===== config.mk =====
export PLATFORM = asap7
export DESIGN_NAME = ifetch_queue
export DESIGN_NICKNAME = d
export VERILOG_FILES = /design/src/rtl/ifetch_queue.sv
export SDC_FILE = /design/constraint.sdc
export NUM_CORES = 1
export LEC_CHECK = 0
export BUFFER_PORTS_ARGS = -buffer_cell BUFx2_ASAP7_75t_R
export CAP_MARGIN = 20
export CELL_PAD_IN_SITES_DETAIL_PLACEMENT = 2
export CELL_PAD_IN_SITES_GLOBAL_PLACEMENT = 2
export CORE_ASPECT_RATIO = 1.25
export CORE_MARGIN = 0.75
export CORE_UTILIZATION = 36
export CORNER = BC
export CTS_BUF_LIST = BUFx16f_ASAP7_75t_R
export CTS_CLUSTER_DIAMETER = 8
export DETAILED_ROUTE_END_ITERATION = 8
export HOLD_SLACK_MARGIN = 15.0
export PLACE_DENSITY_LB_ADDON = 0.25
export SYNTH_ARGS = -nofsm -noshare
export SYNTH_HDL_FRONTEND = slang
export SYNTH_SLANG_ARGS = --single-unit

===== constraint.sdc =====
# times in ps, capacitances in fF
create_clock -name sys_clk -period 430 [get_ports sys_clk]
set_input_delay 43 -clock sys_clk [delete_from_list [all_inputs] [get_ports sys_clk]]
set_output_delay 43 -clock sys_clk [all_outputs]
set_load 5 [all_outputs]

===== src/rtl/ifetch_queue.sv =====
// ifetch_queue: decoupled instruction fetch unit that runs ahead of decode.
// Fetches cache lines over the L1/MMU port, extracts the 32-bit word at
// fetch_pc and buffers {instruction, pc} in a DEPTH-entry FIFO. Redirects
// (do_jump / is_sync_ins) flush the queue and cancel any in-flight fetch.
// Optional feature: define IFQ_LINE_BUF_EN to add a one-line buffer that
// serves sequential PCs within the last returned line without a new request.
module ifetch_queue #(
    parameter int          LINE_BITS = 256,
    parameter int          DEPTH     = 4,
    parameter logic [31:0] RESET_PC  = 32'hFFFFE000,
    parameter logic [31:0] WRAP_PC   = 32'h00008000
) (
    input  logic                      sys_clk,
    input  logic                      rst,
    input  logic                      do_jump,
    input  logic [31:0]               jump_addr,
    input  logic                      is_sync_ins,
    input  logic [31:0]               sync_pc,
    input  logic                      fetch_bubble,
    input  logic                      deq,
    output logic                      ins_valid,
    output logic [31:0]               ins_out,
    output logic [31:0]               pc_out,
    output logic [31:0]               next_pc_out,
    output logic                      global_stall,
    output logic [$clog2(DEPTH):0]    q_count,
    output logic                      mem_req,
    output logic [31:0]               mem_addr,
    input  logic                      mem_done,
    input  logic [LINE_BITS-1:0]      mem_data
);

    localparam int OFFS   = $clog2(LINE_BITS / 8);
    localparam int WSEL_W = OFFS - 2;
    localparam int PTR_W  = $clog2(DEPTH);
    localparam int CNT_W  = PTR_W + 1;

    typedef enum logic [1:0] {
        S_IDLE,
        S_REQ,
        S_DROP
    } state_t;

    state_t               r_state;
    state_t               w_next_state;

    logic [31:0]          r_fetch_pc;
    logic                 r_mem_req;
    logic [31:0]          r_mem_addr;

    logic [31:0]          r_ins_mem [DEPTH];
    logic [31:0]          r_pc_mem  [DEPTH];
    logic [PTR_W-1:0]     r_rd_ptr;
    logic [PTR_W-1:0]     r_wr_ptr;
    logic [CNT_W-1:0]     r_count;

    logic                 r_ins_valid;
    logic [31:0]          r_ins_out;
    logic [31:0]          r_pc_out;
    logic [31:0]          r_next_pc_out;

    logic                 w_redirect;
    logic [31:0]          w_redirect_pc;
    logic                 w_has_room;
    logic [WSEL_W-1:0]    w_wsel;
    logic [31:0]          w_mem_word;
    logic [31:0]          w_push_ins;
    logic                 w_lb_hit;
    logic                 w_issue;
    logic                 w_mem_push;
    logic                 w_mem_end;
    logic                 w_push;
    logic                 w_pop;
    logic [PTR_W-1:0]     w_next_rd;
    logic [PTR_W-1:0]     w_next_wr;
    logic [CNT_W-1:0]     w_next_count;
    logic [31:0]          w_head_ins;
    logic [31:0]          w_head_pc;

    // A sync takes priority over a jump when both arrive together.
    assign w_redirect    = do_jump | is_sync_ins;
    assign w_redirect_pc = is_sync_ins ? sync_pc : jump_addr;
    assign w_has_room    = (r_count < CNT_W'(DEPTH));
    assign w_wsel        = r_fetch_pc[OFFS-1:2];
    assign w_mem_word    = mem_data[{w_wsel, 5'b00000} +: 32];

`ifdef IFQ_LINE_BUF_EN
    logic                 r_lb_valid;
    logic [31-OFFS:0]     r_lb_tag;
    logic [LINE_BITS-1:0] r_lb_data;
    logic [31:0]          w_lb_word;

    assign w_lb_word  = r_lb_data[{w_wsel, 5'b00000} +: 32];
    assign w_lb_hit   = (r_state == S_IDLE) && r_lb_valid &&
                        (r_lb_tag == r_fetch_pc[31:OFFS]) &&
                        w_has_room && !w_redirect;
    assign w_push_ins = w_mem_push ? w_mem_word : w_lb_word;

    // Line buffer captures every accepted line; a sync may have changed
    // memory contents so it invalidates, while a plain jump keeps the line.
    always_ff @(posedge sys_clk) begin
        if (rst) begin
            r_lb_valid <= 1'b0;
            r_lb_tag   <= '0;
            r_lb_data  <= '0;
        end else if (is_sync_ins) begin
            r_lb_valid <= 1'b0;
        end else if (w_mem_push) begin
            r_lb_valid <= 1'b1;
            r_lb_tag   <= r_mem_addr[31:OFFS];
            r_lb_data  <= mem_data;
        end
    end
`else
    assign w_lb_hit   = 1'b0;
    assign w_push_ins = w_mem_word;
`endif

    // FSM state register.
    always_ff @(posedge sys_clk) begin
        if (rst) begin
            r_state <= S_IDLE;
        end else begin
            r_state <= w_next_state;
        end
    end

    // FSM next state: issue only with room and no bubble/redirect; a
    // redirect during an outstanding request waits in DROP for its data.
    always_comb begin
        w_next_state = r_state;
        case (r_state)
            S_IDLE: begin
                if (w_has_room && !fetch_bubble && !w_redirect && !w_lb_hit) begin
                    w_next_state = S_REQ;
                end
            end
            S_REQ: begin
                if (mem_done) begin
                    w_next_state = S_IDLE;
                end else if (w_redirect) begin
                    w_next_state = S_DROP;
                end
            end
            S_DROP: begin
                if (mem_done) begin
                    w_next_state = S_IDLE;
                end
            end
            default: w_next_state = S_IDLE;
        endcase
    end

    // FSM outputs: request issue, completion, and whether returned data is kept.
    always_comb begin
        w_issue    = 1'b0;
        w_mem_push = 1'b0;
        w_mem_end  = 1'b0;
        case (r_state)
            S_IDLE: w_issue = (w_next_state == S_REQ);
            S_REQ: begin
                w_mem_end  = mem_done;
                w_mem_push = mem_done && !w_redirect;
            end
            S_DROP: w_mem_end = mem_done;
            default: w_issue = 1'b0;
        endcase
    end

    assign w_push = w_mem_push | w_lb_hit;
    assign w_pop  = deq && (r_count != '0) && !w_redirect;

    // Next queue pointers and occupancy; a redirect empties the queue.
    always_comb begin
        w_next_rd    = r_rd_ptr;
        w_next_wr    = r_wr_ptr;
        w_next_count = r_count;
        if (w_redirect) begin
            w_next_rd    = '0;
            w_next_wr    = '0;
            w_next_count = '0;
        end else begin
            if (w_push) begin
                w_next_wr = r_wr_ptr + PTR_W'(1);
            end
            if (w_pop) begin
                w_next_rd = r_rd_ptr + PTR_W'(1);
            end
            if (w_push && !w_pop) begin
                w_next_count = r_count + CNT_W'(1);
            end else if (!w_push && w_pop) begin
                w_next_count = r_count - CNT_W'(1);
            end
        end
    end

    // Head entry after this cycle's update, bypassing a push into an empty slot
    // so a fresh instruction reaches the outputs one cycle after mem_done.
    always_comb begin
        w_head_ins = r_ins_mem[w_next_rd];
        w_head_pc  = r_pc_mem[w_next_rd];
        if (w_push && (r_wr_ptr == w_next_rd)) begin
            w_head_ins = w_push_ins;
            w_head_pc  = r_fetch_pc;
        end
    end

    // Queue storage; contents need no reset since pointers define validity.
    always_ff @(posedge sys_clk) begin
        if (w_push) begin
            r_ins_mem[r_wr_ptr] <= w_push_ins;
            r_pc_mem[r_wr_ptr]  <= r_fetch_pc;
        end
    end

    // Queue pointers and occupancy count.
    always_ff @(posedge sys_clk) begin
        if (rst) begin
            r_rd_ptr <= '0;
            r_wr_ptr <= '0;
            r_count  <= '0;
        end else begin
            r_rd_ptr <= w_next_rd;
            r_wr_ptr <= w_next_wr;
            r_count  <= w_next_count;
        end
    end

    // Fetch PC: redirect target, else sequential advance with wrap on each push.
    always_ff @(posedge sys_clk) begin
        if (rst) begin
            r_fetch_pc <= RESET_PC;
        end else if (w_redirect) begin
            r_fetch_pc <= w_redirect_pc;
        end else if (w_push) begin
            r_fetch_pc <= (r_fetch_pc == WRAP_PC) ? RESET_PC : r_fetch_pc + 32'd4;
        end
    end

    // Memory request: raised with a line-aligned address on issue, dropped on completion.
    always_ff @(posedge sys_clk) begin
        if (rst) begin
            r_mem_req  <= 1'b0;
            r_mem_addr <= '0;
        end else if (w_issue) begin
            r_mem_req  <= 1'b1;
            r_mem_addr <= {r_fetch_pc[31:OFFS], {OFFS{1'b0}}};
        end else if (w_mem_end) begin
            r_mem_req  <= 1'b0;
        end
    end

    // Registered head outputs, zeroed whenever the queue will be empty.
    always_ff @(posedge sys_clk) begin
        if (rst) begin
            r_ins_valid   <= 1'b0;
            r_ins_out     <= '0;
            r_pc_out      <= '0;
            r_next_pc_out <= '0;
        end else if (w_next_count != '0) begin
            r_ins_valid   <= 1'b1;
            r_ins_out     <= w_head_ins;
            r_pc_out      <= w_head_pc;
            r_next_pc_out <= w_head_pc + 32'd4;
        end else begin
            r_ins_valid   <= 1'b0;
            r_ins_out     <= '0;
            r_pc_out      <= '0;
            r_next_pc_out <= '0;
        end
    end

    assign ins_valid    = r_ins_valid;
    assign ins_out      = r_ins_out;
    assign pc_out       = r_pc_out;
    assign next_pc_out  = r_next_pc_out;
    assign global_stall = !r_ins_valid;
    assign q_count      = r_count;
    assign mem_req      = r_mem_req;
    assign mem_addr     = r_mem_addr;

endmodule


## After elaboration in Yosys (flattened, before gate mapping)

Memory sizes are Yosys's and may differ from the RTL's. A register that Yosys moved wholly into a read port is not among the register bits.
Cells that the tools add are included.

| storage, ports and cells | value |
|---|---|
| flip-flop bits (word level) | 134 |
| memory bits (writable) | 256 |
| input port bits | 327 |
| output and inout port bits | 134 |
| word-level logic and storage cells | 71 |
| memories | 2 |

| operators by class | value |
|---|---|
| add/sub/neg operators | 6 |
| $lt $le $gt $ge | 1 |
| equality and inequality tests | 5 |
| shift-type cells | 1 |
| mux-type cells | 23 |
| bitwise operators | 2 |
| reduce and logical (&&, ||, !) cells | 21 |

Memories:

| memory | depth | width | rd ports | clocked after memory_dff | wr ports | RTL line | RTL |
|---|---|---|---|---|---|---|---|
| r_ins_mem | 4 | 32 | 1 | 1 | 1 | 51 | `logic [31:0] r_ins_mem [DEPTH];` |
| r_pc_mem | 4 | 32 | 1 | 0 | 1 | 52 | `logic [31:0] r_pc_mem [DEPTH];` |

Operators by type and width:

| kind | count |
|---|---|
| 256-bit by 9-bit variable part select with 32-bit output | 1 |
| 32-bit two-way mux | 5 |
| 32-bit by 3-bit adder with 32-bit output (second input constant) | 2 |
| 32-bit by 16-bit equality test with 1-bit output (second input constant) | 1 |
| 2-bit two-way mux | 6 |
| 3-bit two-way mux | 3 |
| 1-bit logical AND | 8 |
| 1-bit two-way mux | 8 |
| 2-bit one-hot mux with 3 select lines | 1 |
| 3-bit nonzero test | 2 |
| 2-bit OR reduction | 3 |
| 1-bit zero test | 5 |
| 2-bit by 1-bit adder with 2-bit output (second input constant) | 2 |
| 2-bit by 1-bit equality test with 1-bit output (second input constant) | 2 |
| 2-bit nonzero test | 2 |
| 3-bit by 1-bit adder with 3-bit output (second input constant) | 1 |
| 3-bit < comparator (second input constant) | 1 |
| 3-bit by 1-bit subtractor with 3-bit output (second input constant) | 1 |
| 2-bit equality test | 1 |
| 2-bit equality test (second input constant) | 1 |
| 2-bit zero test | 1 |
| 1-bit NOT | 1 |
| 1-bit OR | 1 |

## Logic depth before layout (Yosys ltp)

Gate-level depths: netlist of the first run.

| depth | value |
|---|---|
| word-level depth | 12 |
| depth in mapped cells | 15 |
| mapped depth without buffers | 11 |

## Worst setup path before layout of the first run

Ideal clock, no wire load.

| timing | value |
|---|---|
| path kind | input -> register |
| start point | input deq |
| end point | register r_next_pc_out[31], in the netlist next_pc_out[31] |
| arrival time | 365.7 ps |
| path slack | 49.3 ps |
| stages | 14 |
| buffers on the path | 4 |
| path through | BUFx2 -> INVx1 -> OA21x2 -> OR3x1 -> BUFx3 -> BUFx2 -> BUFx2 -> AO221x1 -> OA211x2 -> OR4x1 -> OR4x1 -> OR3x1 -> OR5x1 -> OAI21x1 |

| between the ends | value |
|---|---|
| word-level cells in the longest chain between the ends | 9 |
| elaborated cells on any way between the ends | 18 |
| those cells by class | add/sub (1); eq/ne (1); mux (6); bitwise (1); reduce/logical (8); memory (1) |

RTL lines:

| element | RTL line | RTL |
|---|---|---|
| start, declared | 20 | `input logic deq,` |
| 1-bit logical AND * (2 in a row) | 171 | `assign w_pop = deq && (r_count != '0) && !w_redirect;` |
| parallel branches: the longest is 7 deep, another holds memory read 4 x 32 bit | - |  |
| end signal, assigned | 264 | `r_next_pc_out <= w_head_pc + 32'd4;` |
| end, declared | 60 | `logic [31:0] r_next_pc_out;` |

Mark *: on every way between the ends.
A chain may end at the register's enable or synchronous reset.

## Worst setup path after layout of the first run

| timing | value |
|---|---|
| start point | register r_count[0], in the netlist q_count[0] |
| end point | register r_next_pc_out[31], in the netlist next_pc_out[31] |

| between the ends | value |
|---|---|
| word-level cells in the longest chain between the ends | 10 |
| elaborated cells on any way between the ends | 21 |
| those cells by class | add/sub (3); eq/ne (1); mux (6); bitwise (1); reduce/logical (9); memory (1) |

RTL lines:

| element | RTL line | RTL |
|---|---|---|
| start, declared | 55 | `logic [CNT_W-1:0] r_count;` |
| start signal, assigned | 225 | `r_count <= w_next_count;` |
| parallel branches: the longest is 10 deep, another holds memory read 4 x 32 bit | - |  |

Several ways; the timed one is not identified.

==> results of run 1 <==
[critical path: stages, from the launching register on]
cell and delay (ps):
DFFHQNx1 54, AND3x1 25, OA21x2 21, OR3x2 37, BUFx6f 24, BUFx4f 45, AO221x1 30, OA211x2 29
AOI21x1 20, NAND3x1 13, OR3x1 32, OR5x1 38, OAI21x1 7
[stage by stage]
step / instances / cell area [um^2] / hold slack (ps) / util (%)
global placement: 3373 / 369 / 35.1 / 39.7
detailed placement: 3373 / 369 / 35.5 / 39.7
finish: 3484 / 390 / 21.1 / 41.9
global route: 3484 / 390 / 15.1 / 41.9
CTS: 3484 / 389 / 15.2 / 41.9
floorplan: 2772 / 337 / 34.3 / -
[cell usage in the layout, fill, tap and decap left out, types with 32 or more instances in the layout]
cell type / synthesis / layout
NOR2x1: 69 / 68
AOI21x1: 146 / 146
OA211x2: 184 / 184
DFFHQNx1: 420 / 419
INVx1: 309 / 310
OR3x1: 68 / 65
OAI21x1: 52 / 52
BUFx3: 7 / 60
BUFx16f: 0 / 32
NAND2x1: 314 / 311
AND3x1: 171 / 170
AO221x1: 95 / 95
AND2x2: 163 / 163
AO21x1: 186 / 186
OA21x2: 175 / 175
BUFx2: 242 / 512
[area by class of cell]
| type | instances | area share (%) |
|---|---|---|
| well taps | 316 | 2.37 |
| multi-input cells | 1785 | 46.7 |
| clock buffers | 32 | 2.64 |
| inverters | 309 | 3.47 |
| clock inverters | 22 | 1.49 |
| tie cells | 5 | 0.0561 |
| repair buffers | 595 | 11.8 |
| flip-flops and latches | 420 | 31.5 |
[registers in the layout, indices dropped and copies added, names as in the netlist]
register / flops
r_ins_mem: 128
r_pc_mem: 128
ins_out: 32
pc_out: 32
r_fetch_pc: 32
next_pc_out: 30
mem_addr: 27
q_count: 3
r_rd_ptr: 2
r_state: 2
r_wr_ptr: 2
ins_valid: 1
mem_req: 1
[per-layer routing]
layer / global-route usage, % / wire (um) / vias to the layer above
M5: 3.80 / 510 / 0
M7: 0 / 0 / -
M1: - / - / 10200
M2: 24.5 / 3870 / 15400
M4: 3.26 / 779 / 334
M6: 0 / 0 / 0
M3: 30.7 / 6280 / 1314
[where the power goes]
group	total [uW]	switching (uW)	internal (uW)
sequential	1600	49.5	1550
clock	1450	703	747
combinational	772	381	391
[logic make-up (layout without fill, tap and decap cells)]
| group | Yosys count | after routing | synth area share [%] |
|---|---|---|---|
| xor+xnor | 25 | 25 | 1.19 |
| simple gates | 885 | 885 | 23.5 |
| buf+inv | 562 | 958 | 9.64 |
| other cells | 1 | 5 | 0.0130 |
| compound gates | 875 | 875 | 29.3 |
| flops | 420 | 420 | 36.4 |
[how the worst max path moves through the flow]
| stage | start | to | slack [ps] | cells past startpoint |
|---|---|---|---|---|
| after detailed placement | deq | next_pc_out[31] | 15 | 13 |
| after global routing | q_count[0] | next_pc_out[31] | 5 | 12 |
| final | q_count[0] | next_pc_out[31] | 2 | 12 |
| after global placement | is_sync_ins | next_pc_out[31] | 21 | 13 |
| after floorplan | deq | next_pc_out[31] | 49 | 14 |
| after CTS | q_count[0] | next_pc_out[31] | 21 | 12 |
[repair_timing]
item	4_1_cts	5_1_grt
setup endpoints to repair	0	1
hold buffers	57	0
resized for setup	0	2
endpoints found under the hold margin	31	0
==> impl_metrics.yaml, run 1 <==
route:
  drt-initial-drc-count: 693
  first_pass_iters: 6
  routed_wl_um: 11400
  via_per_inst: 7.84
  ant_nets: 0
  drc: 0
  vias: 27300
  drt-wirelength-per-cell_um: 3.28
clock_network:
  max-clock-path-buffers: 3
  cts-htree-levels: 1
  cts_inserted_buffers: 29
  cts.clk_slew.worst_paths_ps: 14
  clockRootBuffer: "BUFx16f"
  cts_setup_buffers: 0
  clock_sinks: 420
  cts_tree: "done"
  clock_latency_ps: 68
setup_path:
  ff2ff_setup_slack_ps: 2
  r2r-start: "q_count[0]"
  worstPathMaxFanout: 34
  r2r-end: "next_pc_out[31]"
  start_kind: "flip-flop"
  worstRegToRegCells: 12
  cp_data_arrival_time_ps: 480
  crit_type: "flip-flop to flip-flop"
  end_kind: "flip-flop"
  worstPathRequired_ps: 482
sta:
  min_period_over_period_pct: 99.5
  setup-violations-final: 0
  rsz0062_at_grt: "false"
  hold_viol: 0
  clock_skew_ps: 8.79
  final.setup.worst_slack_ps: 2.31
  drv_slew: 0
  slew_headroom_pct: 10.7
  fmax_mhz: 2340
  tightest_slew_ps: 286
  tns_ps: 0
  min_period_ps: 428
job:
  drv_cap: 0
layout:
  nets: 3472
  num_antenna_cells: 0
  fillerInstances: 5882
  multi_input_area_um2: 182
  area_growth_pct: 15.7
  drive_gt1_share_pct: 39.5
  seq_area_um2: 123
worst_hold_path:
  hold_depth: 4
  min_path_type: "input port to flip-flop"
  hold_start: "jump_addr[29]"
  min_to: "r_fetch_pc[29]"
synth:
  yosysSeqAreaShare_pct: 36.4
  synth_area_leaders: "DFFHQNx1, NAND2x1, OA211x2"
  async_flop_share_pct: 0
  synth_commonest_cells: "DFFHQNx1, NAND2x1, INVx1"
  syn_area_um2: 337
  yosysMostFrequentCell: "DFFHQNx1"
  synthCells: 2768
  yosys_most_used_dff: "DFFHQNx1"
  yosys_warnings: 1
  synthDistinctLibCells: 38
  synth_top_area_share_pct: 36.4
  postSynthAreaPerCell_um2: 0.122
  synth_top_cell_by_area: "DFFHQNx1"
  synth-seq-cells: 420
die:
  dieHeight_um: 35.7
  die_x_um: 28.9
  initial_core_util_pct: 36.2
  ioPinCount: 461
  core_um2: 930
  rows: 126
  die_area_um2: 1030
pwr:
  power.leakage_uw: 0.266
  ir_worst_vdd_mv: 7.98
  power.density_nw_per_um2: 9810
  power.total_uw: 3820
global_routing:
  grt_use_total_pct: 13.0
  grt_pass1_wl_um: 16500
  grt_max_degree: 109
  grt_pass1_vias: 27000
  grt.overflow.total: 0
placement:
  place_ws_ps: 14.6
  place.gp.congestion: 0.601
  dp_hpwl_um: 8410
  io_buffers: 455
status:
  status: "completed"
(Power assumes the default switching activity.)
==> run 2, diff against run 1 <==
Settings changed: CELL_PAD_IN_SITES_DETAIL_PLACEMENT 2 to 0, CELL_PAD_IN_SITES_GLOBAL_PLACEMENT 2 to 1, CORE_UTILIZATION 36 to 45.
==> impl_metrics.yaml, run 2 (synthesis gave the netlist of run 1 again) <==
pwr:
  power.total_uw: 3450
  power.density_nw_per_um2: 9130
  power.leakage_uw: 0.260
  ir_worst_vdd_mv: 5.20
layout:
  area_growth_pct: 12.3
  num_antenna_cells: 0
  seq_area_um2: 123
  fillerInstances: 3868
  final_core_util_pct: 50.8
  drive_gt1_share_pct: 38.6
  final_common_cell: "BUFx2"
  multi_input_area_um2: 182
  layout_common_cells: "BUFx2, DFFHQNx1, INVx1, NAND2x1, AO21x1"
  largest_registers: "r_ins_mem: 128 flops, r_pc_mem: 128 flops"
  nets: 3436
setup_path:
  crit_family: "compound AO/OA/AOI/OAI gates"
  critPathMostFrequentCell: "AO21x1"
  worstPathMaxFanout: 15
  path_cells: "AND3x1 > OR3x2 > AO21x1 > AO22x1 > BUFx3 > OA211x2 > AO21x1 > OR4x1 > OR3x1 > BUFx3 > OA21x2 > AO21x1"
  cp_data_arrival_time_ps: 474
  cpPeakStageDelay_ps: 53
  crit_type: "flip-flop to flip-flop"
  crit_buf_inv: 2
  end_kind: "flip-flop"
  crit_slowest_cell: "DFFHQNx1"
  worstPathRequired_ps: 488
  start_kind: "flip-flop"
placement:
  io_buffers: 455
  dp_hpwl_um: 6980
  place_ws_ps: 18.0
  place.gp.congestion: 0.609
sta:
  drv_slew: 0
  fin_hold_ws_ps: 16.7
  setup-violations-final: 0
  tightest_slew_ps: 305
  tns_ps: 0
  rsz0062_at_grt: "false"
  final.setup.worst_slack_ps: 14.1
  hold_viol: 0
  min_period_over_period_pct: 96.7
  slew_headroom_pct: 4.66
  min_period_ps: 416
  fmax_mhz: 2400
  clock_skew_ps: 7.82
clock_network:
  cts-htree-levels: 1
  clock_latency_ps: 63
  cts_setup_buffers: 0
  cts_tree: "done"
  clock_sinks: 420
  max-clock-path-buffers: 3
  cts_inserted_buffers: 23
  cts.clk_slew.worst_paths_ps: 20
  cts_resized: 0
  clockRootBuffer: "BUFx16f"
  cts_hold_buf: 27
route:
  drt-m2-wl_um: 3420
  drt-initial-drc-count: 809
  drc: 0
  via_per_inst: 7.89
  ant_nets: 0
  drt-wirelength-per-cell_um: 2.83
  vias: 26400
  wl_m4_um: 1070
  first_pass_iters: 4
  routed-wl-m3_um: 4780
  routed_wl_um: 9480
status:
  status: "completed"
global_routing:
  grt_pass1_wl_um: 14000
  grt_max_degree: 138
  grt_use_total_pct: 13.2
  grt.overflow.total: 0
  grt_pass1_vias: 24000
die:
  rows: 113
  die_area_um2: 833
  dieHeight_um: 32.1
  initial_core_util_pct: 45.2
  ioPinCount: 461
  core_um2: 745
  die_x_um: 26.0
job:
  drv_cap: 0
worst_hold_path:
  min_path_type: "input port to flip-flop"
[run 2: power by group]
part,internal (uW),leakage (uW),switching [uW],total (uW)
combinational,388,0.192,363,751
sequential,1550,0.0587,46.6,1590
clock,539,0.00914,566,1110
[run 2: worst paths after layout]
path	from	to	slack [ps]	cells past startpoint
setup / recovery	q_count[2]	next_pc_out[21]	14	12
hold / removal	jump_addr[8]	r_fetch_pc[8]	17	4
setup reg to reg	q_count[2]	next_pc_out[21]	14	12
hold reg to reg	r_ins_mem[0][1]	r_ins_mem[0][1]	35	1
[run 2: layout make-up]
cell class              count  share of cell area [%]
repair buffers            565                    11.5
flip-flops and latches    420                    32.4
well taps                 226                    1.74
multi-input cells        1785                    48.2
inverters                 309                    3.57
tie cells                   5                  0.0578
clock inverters            17                   0.575
clock buffers              24                    2.04
[run 2: stage by stage]
stage               cells  area (um^2)
floorplan            2772          337
global placement     3283          366
detailed placement   3283          366
CTS                  3351          378
global route         3351          378
finish               3351          378
[run 2: metal layers]
metal | up-vias | share of wire, % | GRT usage (%)
M3 | 1830 | 50 | 28.5
M4 | 195 | 11 | 4.19
M5 | 4 | 2.3 | 1.83
M2 | 14300 | 36 | 29.2
M6 | 0 | 0.011 | 0
M1 | 10100 | - | -
M7 | - | 0 | 0
[run 2: worst register-to-register path, stage by stage (launching register included)]
cell and delay, ps:
DFFHQNx1 53, AND3x1 24, OR3x2 36, AO21x1 23
AO22x1 39, BUFx3 33, OA211x2 28, AO21x1 26
OR4x1 34, OR3x1 51, BUFx3 35, OA21x2 17
AO21x1 16
==> run 3, diff against run 2 <==
Settings changed: BUFFER_PORTS_ARGS -buffer_cell BUFx2_ASAP7_75t_R to -buffer_cell BUFx4_ASAP7_75t_R, SLEW_MARGIN set to 10.
==> impl_metrics.yaml, run 3 (synthesis gave the netlist of run 1 again) <==
clock_network:
  cts_resized: 0
  clockRootBuffer: "BUFx16f"
  cts_tree: "done"
  cts-htree-levels: 1
  cts_inserted_buffers: 22
  clock_sinks: 420
  cts.clk_slew.worst_paths_ps: 15
  max-clock-path-buffers: 3
  clock_latency_ps: 65
layout:
  drive_gt1_share_pct: 38.5
  num_antenna_cells: 0
  area_growth_pct: 16.6
  final_cells: 3341
  nets: 3426
  final_common_cell: "BUFx4"
  largest_registers: "r_ins_mem: 128 flops, r_pc_mem: 128 flops"
  fillerInstances: 3842
  layout_common_cells: "BUFx4, DFFHQNx1, NAND2x1, INVx1, AO21x1"
  final_area_um2: 393
setup_path:
  worstPathMaxFanout: 19
  cp_data_arrival_time_ps: 464
  critPathMostFrequentCell: "OR5x1"
  path_cells: "AND3x1 > OR3x2 > AO21x1 > AO22x1 > BUFx3 > OR4x1 > OA21x2 > OR5x1 > OR3x1 > BUFx6f > OR5x1 > OAI21x1"
  end_kind: "flip-flop"
  crit_buf_inv: 2
  crit_type: "flip-flop to flip-flop"
  crit_slowest_cell: "DFFHQNx1"
  cp.depth: 12
  cpPeakStageDelay_ps: 54
  start_kind: "flip-flop"
  worstPathRequired_ps: 482
  crit_family: "simple AND/OR/NAND/NOR gates"
  worstRegToRegCells: 12
sta:
  clock_skew_ps: 9.57
  slew_headroom_pct: 29.3
  min_period_ps: 412
  setup-violations-final: 0
  min_period_over_period_pct: 95.9
  hold_viol: 0
  tns_ps: 0
  rsz0062_at_grt: "false"
  drv_slew: 0
  fmax_mhz: 2430
  tightest_slew_ps: 226
die:
  dieHeight_um: 32.1
  initial_core_util_pct: 45.2
  die_area_um2: 833
  ioPinCount: 461
  die_x_um: 26.0
  rows: 113
  core_um2: 745
placement:
  dp_hpwl_um: 7030
  place.gp.congestion: 0.608
  post_dp_cell_area_um2: 380
  io_buffers: 455
  place_inst: 3284
route:
  vias: 26500
  via_per_inst: 7.94
  drc: 0
  ant_nets: 0
  routed_wl_um: 9480
  first_pass_iters: 5
  drt-wirelength-per-cell_um: 2.84
  drt-initial-drc-count: 713
status:
  status: "completed"
worst_hold_path:
  hold_depth: 4
  min_path_type: "input port to flip-flop"
pwr:
  power.total_uw: 3580
  ir_worst_vdd_mv: 6.22
  power.leakage_uw: 0.277
  power.density_nw_per_um2: 9130
job:
  drv_cap: 0
global_routing:
  grt.overflow.total: 0
  grt_max_degree: 112
  grt_use_total_pct: 13.2
  grt_pass1_wl_um: 13900
  grt_pass1_vias: 23900
[run 3: report_power, final]
| group | internal, uW | total [uW] | switching [uW] | leakage [uW] |
|---|---|---|---|---|
| sequential | 1550 | 1590 | 46.5 | 0.0587 |
| clock | 635 | 1200 | 566 | 0.0104 |
| combinational | 424 | 788 | 364 | 0.208 |
| total | 2610 | 3580 | 977 | 0.277 |
[run 3: path summary, 6_finish.rpt]
| check | startpoint | to | slack (ps) |
|---|---|---|---|
| worst max-delay path | q_count[0] | next_pc_out[31] | 18 |
| worst min-delay path | sync_pc[11] | r_fetch_pc[11] | 21 |
| worst max register to register | q_count[0] | next_pc_out[31] | 18 |
| worst min register to register | r_ins_mem[1][11] | r_ins_mem[1][11] | 35 |
[run 3: area by class of cell]
class	instances	area (um^2)	share of cell area [%]
Tap cell	226	6.59	1.68
Clock buffer	29	9.30	2.37
Timing Repair Buffer	556	56.4	14.4
Multi-Input combinational cell	1785	182	46.4
Clock inverter	11	1.94	0.494
Sequential cell	420	123	31.2
Inverter	309	13.5	3.44
Tie cell	5	0.219	0.0557
[run 3: metrics by stage]
stage | setup WS (ps) | hold slack (ps) | util, %
6_report | 17.8 | 20.6 | 52.7
5_1_grt | 16.4 | 19.4 | 52.7
4_1_cts | 27.3 | 15.3 | 52.7
3_5_place_dp | 24.7 | 35.4 | 51.0
3_3_place_gp | 27.4 | 35.1 | 51.0
2_1_floorplan | 49.3 | 34.3 | -
[run 3: layer usage]
layer	part of all wire [%]	wire, um	GRT usage, %	vias up
M7	0	0	0	-
M6	0	0	0	0
M5	2.1	199	2.01	2
M4	13	1190	5.07	198
M3	50	4750	28.3	1959
M2	35	3340	28.5	14300
M1	-	-	-	10100
[run 3: repair_timing]
item,4_1_cts,5_1_grt
endpoints found under the hold margin,23,0
setup buffers,0,0
hold buffers,17,0
endpoints found under the setup margin,0,0
[run 3: tightest hold or removal path: cells and delay by family]
kind	cells	cell delay, ps
and+or+nand+nor	1	7
buffers and inverters	2	24
AOI/OAI and AO/OA	1	17
